[src/rtl/bc_param_ctrl_if.sv]
// Key/vsync inputs and committed brightness/contrast outputs of bc_param_ctrl.
// master drives keys and vsync; slave is the sequencer.
interface bc_param_ctrl_if;
  logic [7:0]  mode;
  logic        vs_in;
  logic [11:0] brightness_o;
  logic [11:0] contrast_o;
  logic        param_upd;
  logic        pending;

  modport master (
    output mode, vs_in,
    input  brightness_o, contrast_o, param_upd, pending
  );

  modport slave (
    input  mode, vs_in,
    output brightness_o, contrast_o, param_upd, pending
  );
endinterface

[src/rtl/bc_param_ctrl.sv]
// Key-driven brightness/contrast sequencer: edits shadow registers with
// saturating steps and auto-repeat, commits them only on a frame start.
module bc_param_ctrl #(
  parameter int STEP_S     = 10,
  parameter int STEP_L     = 50,
  parameter int B_MIN      = -255,
  parameter int B_MAX      = 255,
  parameter int C_MAX      = 1023,
  parameter int C_RST      = 256,
  parameter int REPEAT_DLY = 25000000,
  parameter int REPEAT_PER = 5000000,
  parameter int CNT_W      = 25
) (
  input  logic            axi_clk,
  input  logic            rst,
  bc_param_ctrl_if.slave  bus
);

  typedef enum logic [1:0] {IDLE, DELAY, REPEAT} state_e;

  localparam logic [CNT_W-1:0]   DLY_M1  = CNT_W'(REPEAT_DLY - 1);
  localparam logic [CNT_W-1:0]   PER_M1  = CNT_W'(REPEAT_PER - 1);
  localparam logic signed [12:0] STEP_S13 = 13'(STEP_S);
  localparam logic signed [12:0] STEP_L13 = 13'(STEP_L);
  localparam logic signed [12:0] B_MIN13  = 13'(B_MIN);
  localparam logic signed [12:0] B_MAX13  = 13'(B_MAX);
  localparam logic signed [12:0] C_MAX13  = 13'(C_MAX);

  // ---------------- input synchronisers ----------------
  // key bit i corresponds to mode[4+i]
  logic [3:0] key_s1_q, key_s1_d, key_s2_q, key_s2_d, key_s3_q, key_s3_d;
  logic       vs_s1_q, vs_s1_d, vs_s2_q, vs_s2_d, vs_s3_q, vs_s3_d;
  logic       sel_s1_q, sel_s1_d, sel_s2_q, sel_s2_d;
  logic [3:0] press;
  logic       vs_rise;
  logic       unused_mode;

  assign unused_mode = ^bus.mode[2:0];

  always_comb begin
    key_s1_d = bus.mode[7:4];
    key_s2_d = key_s1_q;
    key_s3_d = key_s2_q;
    vs_s1_d  = bus.vs_in;
    vs_s2_d  = vs_s1_q;
    vs_s3_d  = vs_s2_q;
    sel_s1_d = bus.mode[3];
    sel_s2_d = sel_s1_q;
  end

  assign press   = key_s2_q & ~key_s3_q;
  assign vs_rise = vs_s2_q & ~vs_s3_q;

  // lowest index wins: mode[4] > mode[5] > mode[6] > mode[7]
  logic [1:0] pkey;
  logic       any_press;
  always_comb begin
    pkey = 2'd3;
    if      (press[0]) pkey = 2'd0;
    else if (press[1]) pkey = 2'd1;
    else if (press[2]) pkey = 2'd2;
  end
  assign any_press = |press;

  // ---------------- FSM ----------------
  state_e           state_q, state_d;
  logic [1:0]       key_q, key_d;
  logic             sel_q, sel_d;
  logic [CNT_W-1:0] cnt_q, cnt_d;
  logic             hold;
  logic             apply;
  logic [1:0]       akey;
  logic             asel;

  assign hold = key_s2_q[key_q];

  always_ff @(posedge axi_clk) begin
    if (rst) state_q <= IDLE;
    else     state_q <= state_d;
  end

  always_comb begin
    state_d = state_q;
    case (state_q)
      IDLE:    if (any_press) state_d = DELAY;
      DELAY:   if (!hold) state_d = IDLE;
               else if (cnt_q == DLY_M1) state_d = REPEAT;
      REPEAT:  if (!hold) state_d = IDLE;
      default: state_d = IDLE;
    endcase
  end

  always_comb begin
    apply = 1'b0;
    akey  = key_q;
    asel  = sel_q;
    key_d = key_q;
    sel_d = sel_q;
    cnt_d = cnt_q;
    case (state_q)
      IDLE: begin
        if (any_press) begin
          apply = 1'b1;
          akey  = pkey;
          asel  = sel_s2_q;
          key_d = pkey;
          sel_d = sel_s2_q;
          cnt_d = '0;
        end
      end
      DELAY: begin
        if (!hold)                cnt_d = '0;
        else if (cnt_q == DLY_M1) begin apply = 1'b1; cnt_d = '0; end
        else                      cnt_d = cnt_q + 1'b1;
      end
      REPEAT: begin
        if (!hold)                cnt_d = '0;
        else if (cnt_q == PER_M1) begin apply = 1'b1; cnt_d = '0; end
        else                      cnt_d = cnt_q + 1'b1;
      end
      default: cnt_d = '0;
    endcase
  end

  // ---------------- shadow datapath ----------------
  logic [11:0]        b_sh_q, b_sh_d, c_sh_q, c_sh_d;
  logic [11:0]        b_out_q, b_out_d, c_out_q, c_out_d;
  logic               upd_q, upd_d, pend_q, pend_d;
  logic signed [12:0] step, base, sum, lo, hi, clamped;
  logic               changed, commit;

  always_comb begin
    case (akey)
      2'd0:    step = STEP_S13;
      2'd1:    step = -STEP_S13;
      2'd2:    step = STEP_L13;
      default: step = -STEP_L13;
    endcase
    base = asel ? {b_sh_q[11], b_sh_q} : {1'b0, c_sh_q};
    lo   = asel ? B_MIN13 : 13'sd0;
    hi   = asel ? B_MAX13 : C_MAX13;
    sum  = base + step;
    if      (sum < lo) clamped = lo;
    else if (sum > hi) clamped = hi;
    else               clamped = sum;
    changed = apply && (clamped != base);
  end

  // commit always sees the pre-step shadow; a same-cycle edit stays pending
  always_comb begin
    commit  = vs_rise && pend_q;
    b_sh_d  = b_sh_q;
    c_sh_d  = c_sh_q;
    if (changed) begin
      if (asel) b_sh_d = clamped[11:0];
      else      c_sh_d = clamped[11:0];
    end
    pend_d  = changed ? 1'b1 : (commit ? 1'b0 : pend_q);
    b_out_d = commit ? b_sh_q : b_out_q;
    c_out_d = commit ? c_sh_q : c_out_q;
    upd_d   = commit;
  end

  always_ff @(posedge axi_clk) begin
    if (rst) begin
      key_s1_q <= '0; key_s2_q <= '0; key_s3_q <= '0;
      vs_s1_q  <= 1'b0; vs_s2_q <= 1'b0; vs_s3_q <= 1'b0;
      sel_s1_q <= 1'b0; sel_s2_q <= 1'b0;
      key_q    <= '0;
      sel_q    <= 1'b0;
      cnt_q    <= '0;
      b_sh_q   <= '0;
      c_sh_q   <= 12'(C_RST);
      b_out_q  <= '0;
      c_out_q  <= 12'(C_RST);
      upd_q    <= 1'b0;
      pend_q   <= 1'b0;
    end else begin
      key_s1_q <= key_s1_d; key_s2_q <= key_s2_d; key_s3_q <= key_s3_d;
      vs_s1_q  <= vs_s1_d;  vs_s2_q  <= vs_s2_d;  vs_s3_q  <= vs_s3_d;
      sel_s1_q <= sel_s1_d; sel_s2_q <= sel_s2_d;
      key_q    <= key_d;
      sel_q    <= sel_d;
      cnt_q    <= cnt_d;
      b_sh_q   <= b_sh_d;
      c_sh_q   <= c_sh_d;
      b_out_q  <= b_out_d;
      c_out_q  <= c_out_d;
      upd_q    <= upd_d;
      pend_q   <= pend_d;
    end
  end

  assign bus.brightness_o = b_out_q;
  assign bus.contrast_o   = c_out_q;
  assign bus.param_upd    = upd_q;
  assign bus.pending      = pend_q;

endmodule

[src/flat_wrapper.sv]
// flat-port wrapper written by rule: the top's interface ports become plain ports
module bc_param_ctrl_flat 
#(
  parameter int STEP_S     = 10,
  parameter int STEP_L     = 50,
  parameter int B_MIN      = -255,
  parameter int B_MAX      = 255,
  parameter int C_MAX      = 1023,
  parameter int C_RST      = 256,
  parameter int REPEAT_DLY = 25000000,
  parameter int REPEAT_PER = 5000000,
  parameter int CNT_W      = 25
)
  (axi_clk, rst, bus_mode, bus_vs_in, bus_brightness_o, bus_contrast_o, bus_param_upd, bus_pending);
  bc_param_ctrl_if bus_i ();
  input  logic axi_clk;
  input  logic rst;
  input wire logic [$bits(bus_i.mode)-1:0] bus_mode;
  input wire logic [$bits(bus_i.vs_in)-1:0] bus_vs_in;
  output wire logic [$bits(bus_i.brightness_o)-1:0] bus_brightness_o;
  output wire logic [$bits(bus_i.contrast_o)-1:0] bus_contrast_o;
  output wire logic [$bits(bus_i.param_upd)-1:0] bus_param_upd;
  output wire logic [$bits(bus_i.pending)-1:0] bus_pending;
  assign bus_i.mode = bus_mode;
  assign bus_i.vs_in = bus_vs_in;
  assign bus_brightness_o = bus_i.brightness_o;
  assign bus_contrast_o = bus_i.contrast_o;
  assign bus_param_upd = bus_i.param_upd;
  assign bus_pending = bus_i.pending;
  bc_param_ctrl #(.STEP_S(STEP_S), .STEP_L(STEP_L), .B_MIN(B_MIN), .B_MAX(B_MAX), .C_MAX(C_MAX), .C_RST(C_RST), .REPEAT_DLY(REPEAT_DLY), .REPEAT_PER(REPEAT_PER), .CNT_W(CNT_W)) u_core (.axi_clk(axi_clk), .rst(rst), .bus(bus_i));
endmodule
[config.mk]
export PLATFORM = ihp-sg13g2
export DESIGN_NAME = bc_param_ctrl_flat
export DESIGN_NICKNAME = d
export VERILOG_FILES = /design/src/rtl/bc_param_ctrl_if.sv /design/src/rtl/bc_param_ctrl.sv /design/src/flat_wrapper.sv
export SDC_FILE = /design/constraint.sdc
export NUM_CORES = 1
export LEC_CHECK = 0
export CAP_MARGIN = 20
export CORE_UTILIZATION = 51
export CTS_CLUSTER_DIAMETER = 30
export DETAILED_ROUTE_END_ITERATION = 10
export DONT_BUFFER_PORTS = 1
export PLACE_DENSITY_LB_ADDON = 0.15
export REMOVE_ABC_BUFFERS = 1
export SLEW_MARGIN = 20
export SYNTH_ARGS = -nofsm -noshare
export SYNTH_HDL_FRONTEND = slang
export SYNTH_SLANG_ARGS = --single-unit
[constraint.sdc]
create_clock -name axi_clk -period 7.6 [get_ports axi_clk]
set_clock_uncertainty 0.05 [all_clocks]
set_input_delay 0.76 -clock axi_clk [delete_from_list [all_inputs] [get_ports axi_clk]]
set_output_delay 0.76 -clock axi_clk [all_outputs]
set_load 0.05 [all_outputs]
==> results.json, run 1 <==
{
  "clkSinkCount": 93,
  "r2r_slack_ns": 2.93,
  "cts-hold-fix-buffers": 0,
  "drive_gt1_frac": 0.0345,
  "wire_per_inst_um": 24.5,
  "dr.first_iter.drc_count": 351,
  "final_util": 0.581,
  "cts_tree": "done",
  "leakage_nw": 613,
  "grt_first_pass_wirelength_um": 33800,
  "cp_common_cell": "buf_1",
  "area_growth_syn_to_layout_pct": 9.69,
  "post-route-min-period_ns": 4.67,
  "nWellTaps": 0,
  "synth_warnings": 1,
  "core_um2": 21200,
  "synthFlopType": "dfrbpq_1",
  "violations": "fanout limit",
  "grt_use_total": 0.0859,
  "grt_pass1_vias": 5309,
  "end_kind": "register",
  "synth_seq_cells": 93,
  "cts_made_buffers": 17,
  "period_share": 0.614,
  "slowest_delay_ns": 0.54,
  "synthTopCellsByArea": "dfrbpq_1 41%, nand2_1 6.8%, mux2_1 5.5%, nor2_1 4.8%, a21oi_1 3.9%",
  "path_clk_slew_ns": 0.03,
  "dr.pass1.iters": 5,
  "io_buffers": 0,
  "antennaDiodeCount": 0,
  "hold_viol": 0,
  "dpl_worst_slack_ns": 3.06,
  "fmax_ghz": 0.214,
  "drv_fanout": 1,
  "synth_seq_area_share": 0.405,
  "slew_viol_final": 0,
  "yosysUniqueCellTypes": 36,
  "startpoint_type": "register",
  "hpwlAfterDp_um": 16000,
  "cp_max_fo": 8,
  "antenna_found_initial": 0,
  "vias": 5279,
  "placed_cells": 821,
  "initial_utilization": 0.530,
  "via_per_inst": 6.28,
  "cts.repair.resized": 0,
  "remaining_drc_errors": 0,
  "peakVddDrop_mv": 2.04,
  "instances_no_fill": 841,
  "dieArea_um2": 33700,
  "power.density_nw_per_um2": 111,
  "critPathKind": "reg2reg",
  "final.setup.worst_slack_ns": 2.93,
  "yosys.area.top_type": "dfrbpq_1",
  "cts_setup_buffers": 0,
  "hold_path.class": "reg2reg",
  "gp_congestion": 0.519,
  "rows": 38,
  "insertion_delay_ns": 0.31,
  "nNetsFinal": 851,
  "die_w_um": 184,
  "place_area_um2": 11600,
  "stdcell_area_um2": 12300,
  "crit_required_ns": 7.73,
  "setup-violations-final": 0,
  "crit_slowest_cell": "o21ai_1",
  "wl_um": 20600,
  "path_cells": "nor2b_1 > nor4_2 > o21ai_1 > buf_1 > nand2_2 > buf_1 > mux2_1 > o21ai_1 > buf_1 > buf_1 > a221oi_1 > a221oi_1 > or3_1 > mux2_1 > a221oi_1 > nand4_1 > o21ai_1 > mux2_1",
  "cap_violations": 0,
  "root_buffer": "buf_8",
  "most-common-layout-cells": "105 x nand2_1, 93 x dfrbpq_1, 93 x tiehi",
  "synth_cells": 757,
  "grt_overflow": 0,
  "tns_ns": 0,
  "final_common_cell": "nand2_1",
  "num-fill-cells": 1148,
  "grt_start_max_net_pins": 78,
  "synth_top_area_frac": 0.405,
  "tightest_slew_ns": 0.563,
  "clk_path_buf_depth": 2,
  "ant_nets": 0,
  "die_h_um": 184,
  "cts_htree_levels": 4,
  "rsz0062_at_grt": "false",
  "syn_area_um2": 11200,
  "num_io_pins": 37,
  "syn_avg_cell_area_um2": 14.9,
  "max_slew_margin": 0.775,
  "crit_arrival_ns": 4.80,
  "outcome": "finished with violations"
}
[worst max-delay path: cells and delay by family (launching register included)]
family	cells	cell delay, ns
AO/OA/AOI/OAI	6	1.75
buffers and inverters	4	0.80
flip-flops	1	0.18
multiplexers	3	0.67
AND/OR/NAND/NOR	5	1.10
[cells in the mapped netlist (6+ instances only)]
| cell | count |
|---|---|
| or2_1 | 21 |
| o21ai_1 | 37 |
| nor3_1 | 14 |
| nor2b_1 | 38 |
| mux2_1 | 34 |
| nor2_1 | 74 |
| and3_1 | 7 |
| or4_1 | 7 |
| nand4_1 | 12 |
| xnor2_1 | 25 |
| and2_1 | 24 |
| inv_1 | 17 |
| a21oi_1 | 48 |
| xor2_1 | 10 |
| nand3b_1 | 6 |
| or3_1 | 8 |
| dfrbpq_1 | 93 |
| a221oi_1 | 27 |
| buf_1 | 39 |
| nand2_1 | 105 |
| a22oi_1 | 9 |
| buf_4 | 13 |
| buf_2 | 7 |
| a21o_1 | 10 |
| nor4_1 | 8 |
| nand2b_1 | 17 |
| and4_1 | 7 |
| nand3_1 | 22 |
[layer usage]
layer   wire length (um)  global-route usage
Metal2             10300               0.209
Metal5                17                   0
Metal3              9480               0.141
Metal4               812             0.00120
[power by group]
group	total [W]	internal (W)	switching (W)
clock	0.000459	0.000317	0.000142
sequential	0.000700	0.000683	0.0000169
combinational	0.000211	0.0000869	0.000124
total	0.00137	0.00109	0.000282
[flip-flops by register name, summed over array words and instances (netlist names), 2 cells and up]
signal / cells
u_core.b_sh_q: 11
u_core.bus.brightness_o: 11
u_core.bus.contrast_o: 11
u_core.c_sh_q: 11
u_core.cnt_q: 25
u_core.key_q: 2
u_core.key_s1_q: 4
u_core.key_s2_q: 4
u_core.key_s3_q: 4
u_core.state_q: 2
[final cells by class]
cell class	instances	area, um^2	share of cell area
Clock buffer	17	749	0.0607
Inverter	17	92.5	0.00750
Sequential cell	93	4560	0.369
Tie cell	93	675	0.0547
Clock inverter	3	16.3	0.00132
Timing Repair Buffer	33	240	0.0194
Multi-Input combinational cell	585	6010	0.487
[cell families after synthesis]
kind of cell           after synthesis  synth area share
AO/OA/AOI/OAI                      133             0.126
XOR/XNOR                            35            0.0452
buffers and inverters               78            0.0600
flip-flops                          93             0.405
multiplexers                        37            0.0650
other                                1          0.000645
AND/OR/NAND/NOR                    380             0.298
[metrics by stage]
stage,hold WS [ns],total power (W)
6_report,0.206,0.00137
5_1_grt,0.213,0.00143
3_3_place_gp,0.199,0.000906
2_1_floorplan,0.193,0.000859
4_1_cts,0.207,0.00138
3_5_place_dp,0.199,0.000911
[path summary, 6_finish.rpt]
kind,start,endpoint,cells after the start
worst max-delay path,u_core.key_s2_q[1],u_core.c_sh_q[6],18
worst min-delay path,u_core.key_s1_q[1],u_core.key_s2_q[1],1
worst max register to register,u_core.key_s2_q[1],u_core.c_sh_q[6],18
worst min register to register,u_core.key_s1_q[1],u_core.key_s2_q[1],1
Power figures use the tool's default switching activity.
==> run 2, diff against run 1 <==
==> constraint.sdc (replaced) <==
create_clock -name axi_clk -period 4.4 [get_ports axi_clk]
set_clock_uncertainty 0.05 [all_clocks]
set_input_delay 0.44 -clock axi_clk [delete_from_list [all_inputs] [get_ports axi_clk]]
set_output_delay 0.44 -clock axi_clk [all_outputs]
set_load 0.05 [all_outputs]
==> run 2 against run 1 <==
The run still ends with fanout limit unresolved. Sequential share of layout area down 0.20 points. First-iteration DRC count up 24%. Register-to-register slack worse by 2.6 ns. Maximum frequency up 16%. Cell count up 0.83%. Setup slack worse by 2.6 ns. Sequential cell count unchanged. Sequential power up 73%. Clock power up 74%. Power up 74%. Highest routed layer unchanged.
==> results.json, run 2 (same netlist as run 1, synthesis figures left out) <==
{
  "multi_input_area_um2": 6010,
  "hold_path.class": "in2reg",
  "grt_start_max_net_pins": 78,
  "dpl_worst_slack_ns": 0.429,
  "max_slew_margin": 0.802,
  "largest_reg_flops": 25,
  "end_kind": "register",
  "insertion_delay_ns": 0.31,
  "rows": 38,
  "antennaDiodeCount": 0,
  "core_um2": 21200,
  "cts_htree_levels": 4,
  "drive_gt1_frac": 0.0354,
  "dieArea_um2": 33700,
  "most-common-layout-cells": "105 x nand2_1, 93 x dfrbpq_1, 93 x tiehi",
  "startpoint_type": "register",
  "crit_arrival_ns": 4.16,
  "power.density_nw_per_um2": 192,
  "rsz0062_at_grt": "false",
  "grt_pass1_vias": 5255,
  "dr.first_iter.drc_count": 436,
  "post-route-min-period_ns": 4.03,
  "nWellTaps": 0,
  "vias": 5322,
  "nNetsFinal": 858,
  "dr.pass1.iters": 5,
  "cp_max_fo": 8,
  "clk_path_buf_depth": 2,
  "fmax_ghz": 0.248,
  "tns_ns": 0,
  "hold_viol": 0,
  "cts.repair.resized": 0,
  "wl_um": 20600,
  "crit_required_ns": 4.53,
  "outcome": "finished with violations",
  "cts_tree": "done",
  "peakVddDrop_mv": 3.47,
  "period_share": 0.916,
  "root_buffer": "buf_8",
  "remaining_drc_errors": 0,
  "tightest_slew_ns": 0.496,
  "wire_per_inst_um": 24.3,
  "path_clk_slew_ns": 0.03,
  "final.setup.worst_slack_ns": 0.370,
  "cts_made_buffers": 17,
  "antenna_found_initial": 0,
  "drv_fanout": 1,
  "total_power_w": 0.00238,
  "area_growth_syn_to_layout_pct": 10.3,
  "grt_overflow": 0,
  "grt_first_pass_wirelength_um": 33400,
  "gp_congestion": 0.498,
  "die_h_um": 184,
  "io_buffers": 0,
  "grt_use_total": 0.0845,
  "num-fill-cells": 1161,
  "cts_setup_buffers": 0,
  "clkSinkCount": 93,
  "violations": "fanout limit",
  "num_io_pins": 37,
  "ant_nets": 0,
  "leakage_nw": 605,
  "cts-hold-fix-buffers": 0,
  "final_common_cell": "nand2_1",
  "via_per_inst": 6.28,
  "cap_violations": 0,
  "hpwlAfterDp_um": 16100,
  "slew_viol_final": 0,
  "largest_register": "u_core.cnt_q",
  "setup-violations-final": 0,
  "regArea_um2": 4560,
  "initial_utilization": 0.530,
  "die_w_um": 184,
  "critPathKind": "reg2reg"
}
-- run 2: per-layer routing --
metal   track usage  up-vias  routed length [um]
Metal3        0.141      145                9620
Metal5            0        -                  44
Metal2        0.203     2413               10200
Metal1            -     2760                   -
Metal4     0.000533        4                 678
-- run 2: layout make-up --
type	instances	area share
repair buffers	40	0.0247
multi-input cells	585	0.484
clock buffers	17	0.0604
flip-flops and latches	93	0.367
clock inverters	3	0.00132
inverters	17	0.00746
tie cells	93	0.0544
-- run 2: worst paths after layout --
check	start	to	slack, ns	cells past startpoint
max	u_core.key_s2_q[1]	u_core.c_sh_q[5]	0.37	19
min reg2reg	u_core.vs_s1_q	u_core.vs_s2_q	0.21	1
max reg2reg	u_core.key_s2_q[1]	u_core.c_sh_q[5]	0.37	19
min	rst	u_core.bus.brightness_o[1]	0.16	1
-- run 2: worst max-delay path: stages (launching register included) --
cell      delay, ns
dfrbpq_1       0.19
nor2b_1        0.27
nor4_2         0.18
o21ai_1        0.32
buf_1          0.19
a21oi_1        0.08
a221oi_1       0.29
o21ai_1        0.37
buf_8          0.17
buf_1          0.11
mux2_1         0.16
a221oi_1       0.21
or3_1          0.16
mux2_1         0.17
a221oi_1       0.18
nand4_1        0.14
buf_1          0.13
o21ai_1        0.11
buf_1          0.22
mux2_1         0.20
-- run 2: through the flow --
step | cells | instance area, um^2 | utilization | hold WS, ns
floorplan | 788 | 11300 | - | 0.193
global placement | 828 | 11600 | 0.548 | 0.199
detailed placement | 828 | 11600 | 0.548 | 0.198
CTS | 848 | 12400 | 0.584 | 0.154
global route | 848 | 12400 | 0.584 | 0.109
finish | 848 | 12400 | 0.584 | 0.160
-- run 2: report_power, final --
group          internal [W]  switching [W]
registers           0.00118      0.0000284
logic              0.000155       0.000217
clock network      0.000546       0.000250
==> run 3, diff against run 2 <==
--- a/config.mk
+++ b/config.mk
@@ -6,7 +6,9 @@
 export NUM_CORES = 1
 export LEC_CHECK = 0
 export CAP_MARGIN = 20
+export CORE_MARGIN = 35
 export CORE_UTILIZATION = 51
+export CTS_BUF_LIST = sg13g2_buf_8
 export CTS_CLUSTER_DIAMETER = 30
 export DETAILED_ROUTE_END_ITERATION = 10
 export DONT_BUFFER_PORTS = 1
==> run 3 against run 2 <==
First-iteration DRC count decreased by 45%. Highest routed layer unchanged. Largest power group unchanged. The run still ends with fanout limit unresolved. Largest cell class unchanged. Global-route usage shrank 2.9 points. Power shrank 14%.
==> results.json, run 3 (same netlist as run 1, synthesis figures left out) <==
{
  "nWellTaps": 0,
  "antenna_found_initial": 0,
  "cp_common_cell": "a221oi_1",
  "crit_family": "compound AO/OA/AOI/OAI gates",
  "path_cells": "nor2b_1 > nor4_2 > o21ai_1 > a221oi_1 > a221oi_1 > o21ai_1 > buf_1 > a221oi_1 > a221oi_1 > nor3_1 > a221oi_1 > a22oi_1 > and4_1 > nor2_1 > buf_1 > mux2_1",
  "path_clk_slew_ns": 0.03,
  "crit_arrival_ns": 4.07,
  "tns_ns": 0,
  "cts_made_buffers": 17,
  "grt_use_total": 0.0555,
  "ff2ff_path_depth": 16,
  "grt_overflow": 0,
  "die_w_um": 219,
  "startpoint_type": "register",
  "initial_utilization": 0.528,
  "wire_per_inst_um": 23.8,
  "rsz0062_at_grt": "false",
  "regArea_um2": 4560,
  "drv_fanout": 1,
  "largest_register": "u_core.cnt_q",
  "grt_pass1_vias": 5242,
  "slowest_delay_ns": 0.41,
  "fmax_ghz": 0.250,
  "power.density_nw_per_um2": 171,
  "vias": 5208,
  "cp_num_buf_inv": 2,
  "regToRegStartpoint": "u_core.key_s2_q[1]",
  "num-fill-cells": 1202,
  "wl_um": 20100,
  "grt_use_metal2": 0.123,
  "drive_gt1_frac": 0.0344,
  "crit_required_ns": 4.46,
  "cts_setup_buffers": 0,
  "core_um2": 21300,
  "gp_congestion": 0.486,
  "leakage_nw": 623,
  "setup-violations-final": 0,
  "cts.repair.resized": 0,
  "dieArea_um2": 47700,
  "cts-hold-fix-buffers": 0,
  "cp_max_fo": 8,
  "final_common_cell": "nand2_1",
  "nNetsFinal": 854,
  "r2r_slack_ns": 0.40,
  "crit_start": "u_core.key_s2_q[1]",
  "io_buffers": 0,
  "dpl_worst_slack_ns": 0.486,
  "busiest_layer": "Metal2",
  "root_buffer": "buf_8",
  "cts_htree_levels": 4,
  "peakVddDrop_mv": 2.06,
  "multi_input_area_um2": 6010,
  "gr-usage-metal4": 0.00116,
  "max_slew_margin": 0.820,
  "tightest_slew_ns": 0.452,
  "critPathKind": "reg2reg",
  "post-route-min-period_ns": 4.00,
  "num_io_pins": 37,
  "grt_start_max_net_pins": 78,
  "die_h_um": 219,
  "end_kind": "register",
  "slew_viol_final": 0,
  "hpwlAfterDp_um": 16000,
  "period_share": 0.910,
  "path_depth": 16,
  "remaining_drc_errors": 0,
  "crit_slowest_cell": "a221oi_1",
  "hold_viol": 0,
  "dr.pass1.iters": 5,
  "most-common-layout-cells": "105 x nand2_1, 93 x dfrbpq_1, 93 x tiehi",
  "dr.first_iter.drc_count": 240,
  "cts_tree": "done",
  "endpoint": "u_core.b_sh_q[4]",
  "insertion_delay_ns": 0.23,
  "grt_use_metal3": 0.100,
  "outcome": "finished with violations",
  "r2r-end": "u_core.b_sh_q[4]",
  "rows": 38,
  "hold_path.class": "reg2reg",
  "cap_violations": 0,
  "largest_reg_flops": 25,
  "clk_path_buf_depth": 2,
  "area_growth_syn_to_layout_pct": 6.79,
  "antennaDiodeCount": 0,
  "ant_nets": 0,
  "violations": "fanout limit",
  "final.setup.worst_slack_ns": 0.398,
  "via_per_inst": 6.17,
  "clkSinkCount": 93,
  "grt_first_pass_wirelength_um": 32300
}
==> run 3: cell count changes in the layout (fill, tap and decap cells not counted) <==
cell	before	now
buf_16	16	0
buf_1	39	36
buf_8	2	17
==> run 3: layout make-up <==
| type | count | share of cell area |
|---|---|---|
| flip-flops and latches | 93 | 0.379 |
| inverters | 17 | 0.00770 |
| repair buffers | 36 | 0.0217 |
| clock buffers | 17 | 0.0334 |
| multi-input cells | 585 | 0.500 |
| clock inverters | 3 | 0.00136 |
| tie cells | 93 | 0.0562 |
==> run 3: through the flow <==
step | hold slack (ns) | util | std cells | cell area (um^2) | power (W)
6_report | 0.203 | 0.564 | 844 | 12000 | 0.00205
3_3_place_gp | 0.199 | 0.544 | 824 | 11600 | 0.00157
5_1_grt | 0.208 | 0.564 | 844 | 12000 | 0.00213
3_5_place_dp | 0.199 | 0.544 | 824 | 11600 | 0.00157
4_1_cts | 0.204 | 0.564 | 844 | 12000 | 0.00206
2_1_floorplan | 0.193 | - | 788 | 11300 | 0.00148
==> run 3: worst min-delay path by stage <==
stage / startpoint / endpoint / slack [ns] / cells past startpoint
6_report: u_core.key_s1_q[0] / u_core.key_s2_q[0] / 0.20 / 1
3_3_place_gp: u_core.key_s1_q[2] / u_core.key_s2_q[2] / 0.20 / 1
2_1_floorplan: u_core.key_s1_q[0] / u_core.key_s2_q[0] / 0.19 / 1
3_5_place_dp: u_core.key_s1_q[0] / u_core.key_s2_q[0] / 0.20 / 1
5_1_grt: bus_vs_in / u_core.vs_s1_q / 0.21 / 1
4_1_cts: u_core.key_s1_q[0] / u_core.key_s2_q[0] / 0.20 / 1
==> run 3: report_power, final <==
| part | internal [W] | switching, W | total [W] |
|---|---|---|---|
| Clock | 0.000283 | 0.000200 | 0.000483 |
| Combinational | 0.000150 | 0.000211 | 0.000362 |
| Sequential | 0.00118 | 0.0000280 | 0.00121 |
==> run 3: per-layer routing <==
metal   vias to the layer above  wire (um)
Metal5                        -         10
Metal4                        2        677
Metal3                      132       9700
Metal2                     2324       9680
Metal1                     2750          -
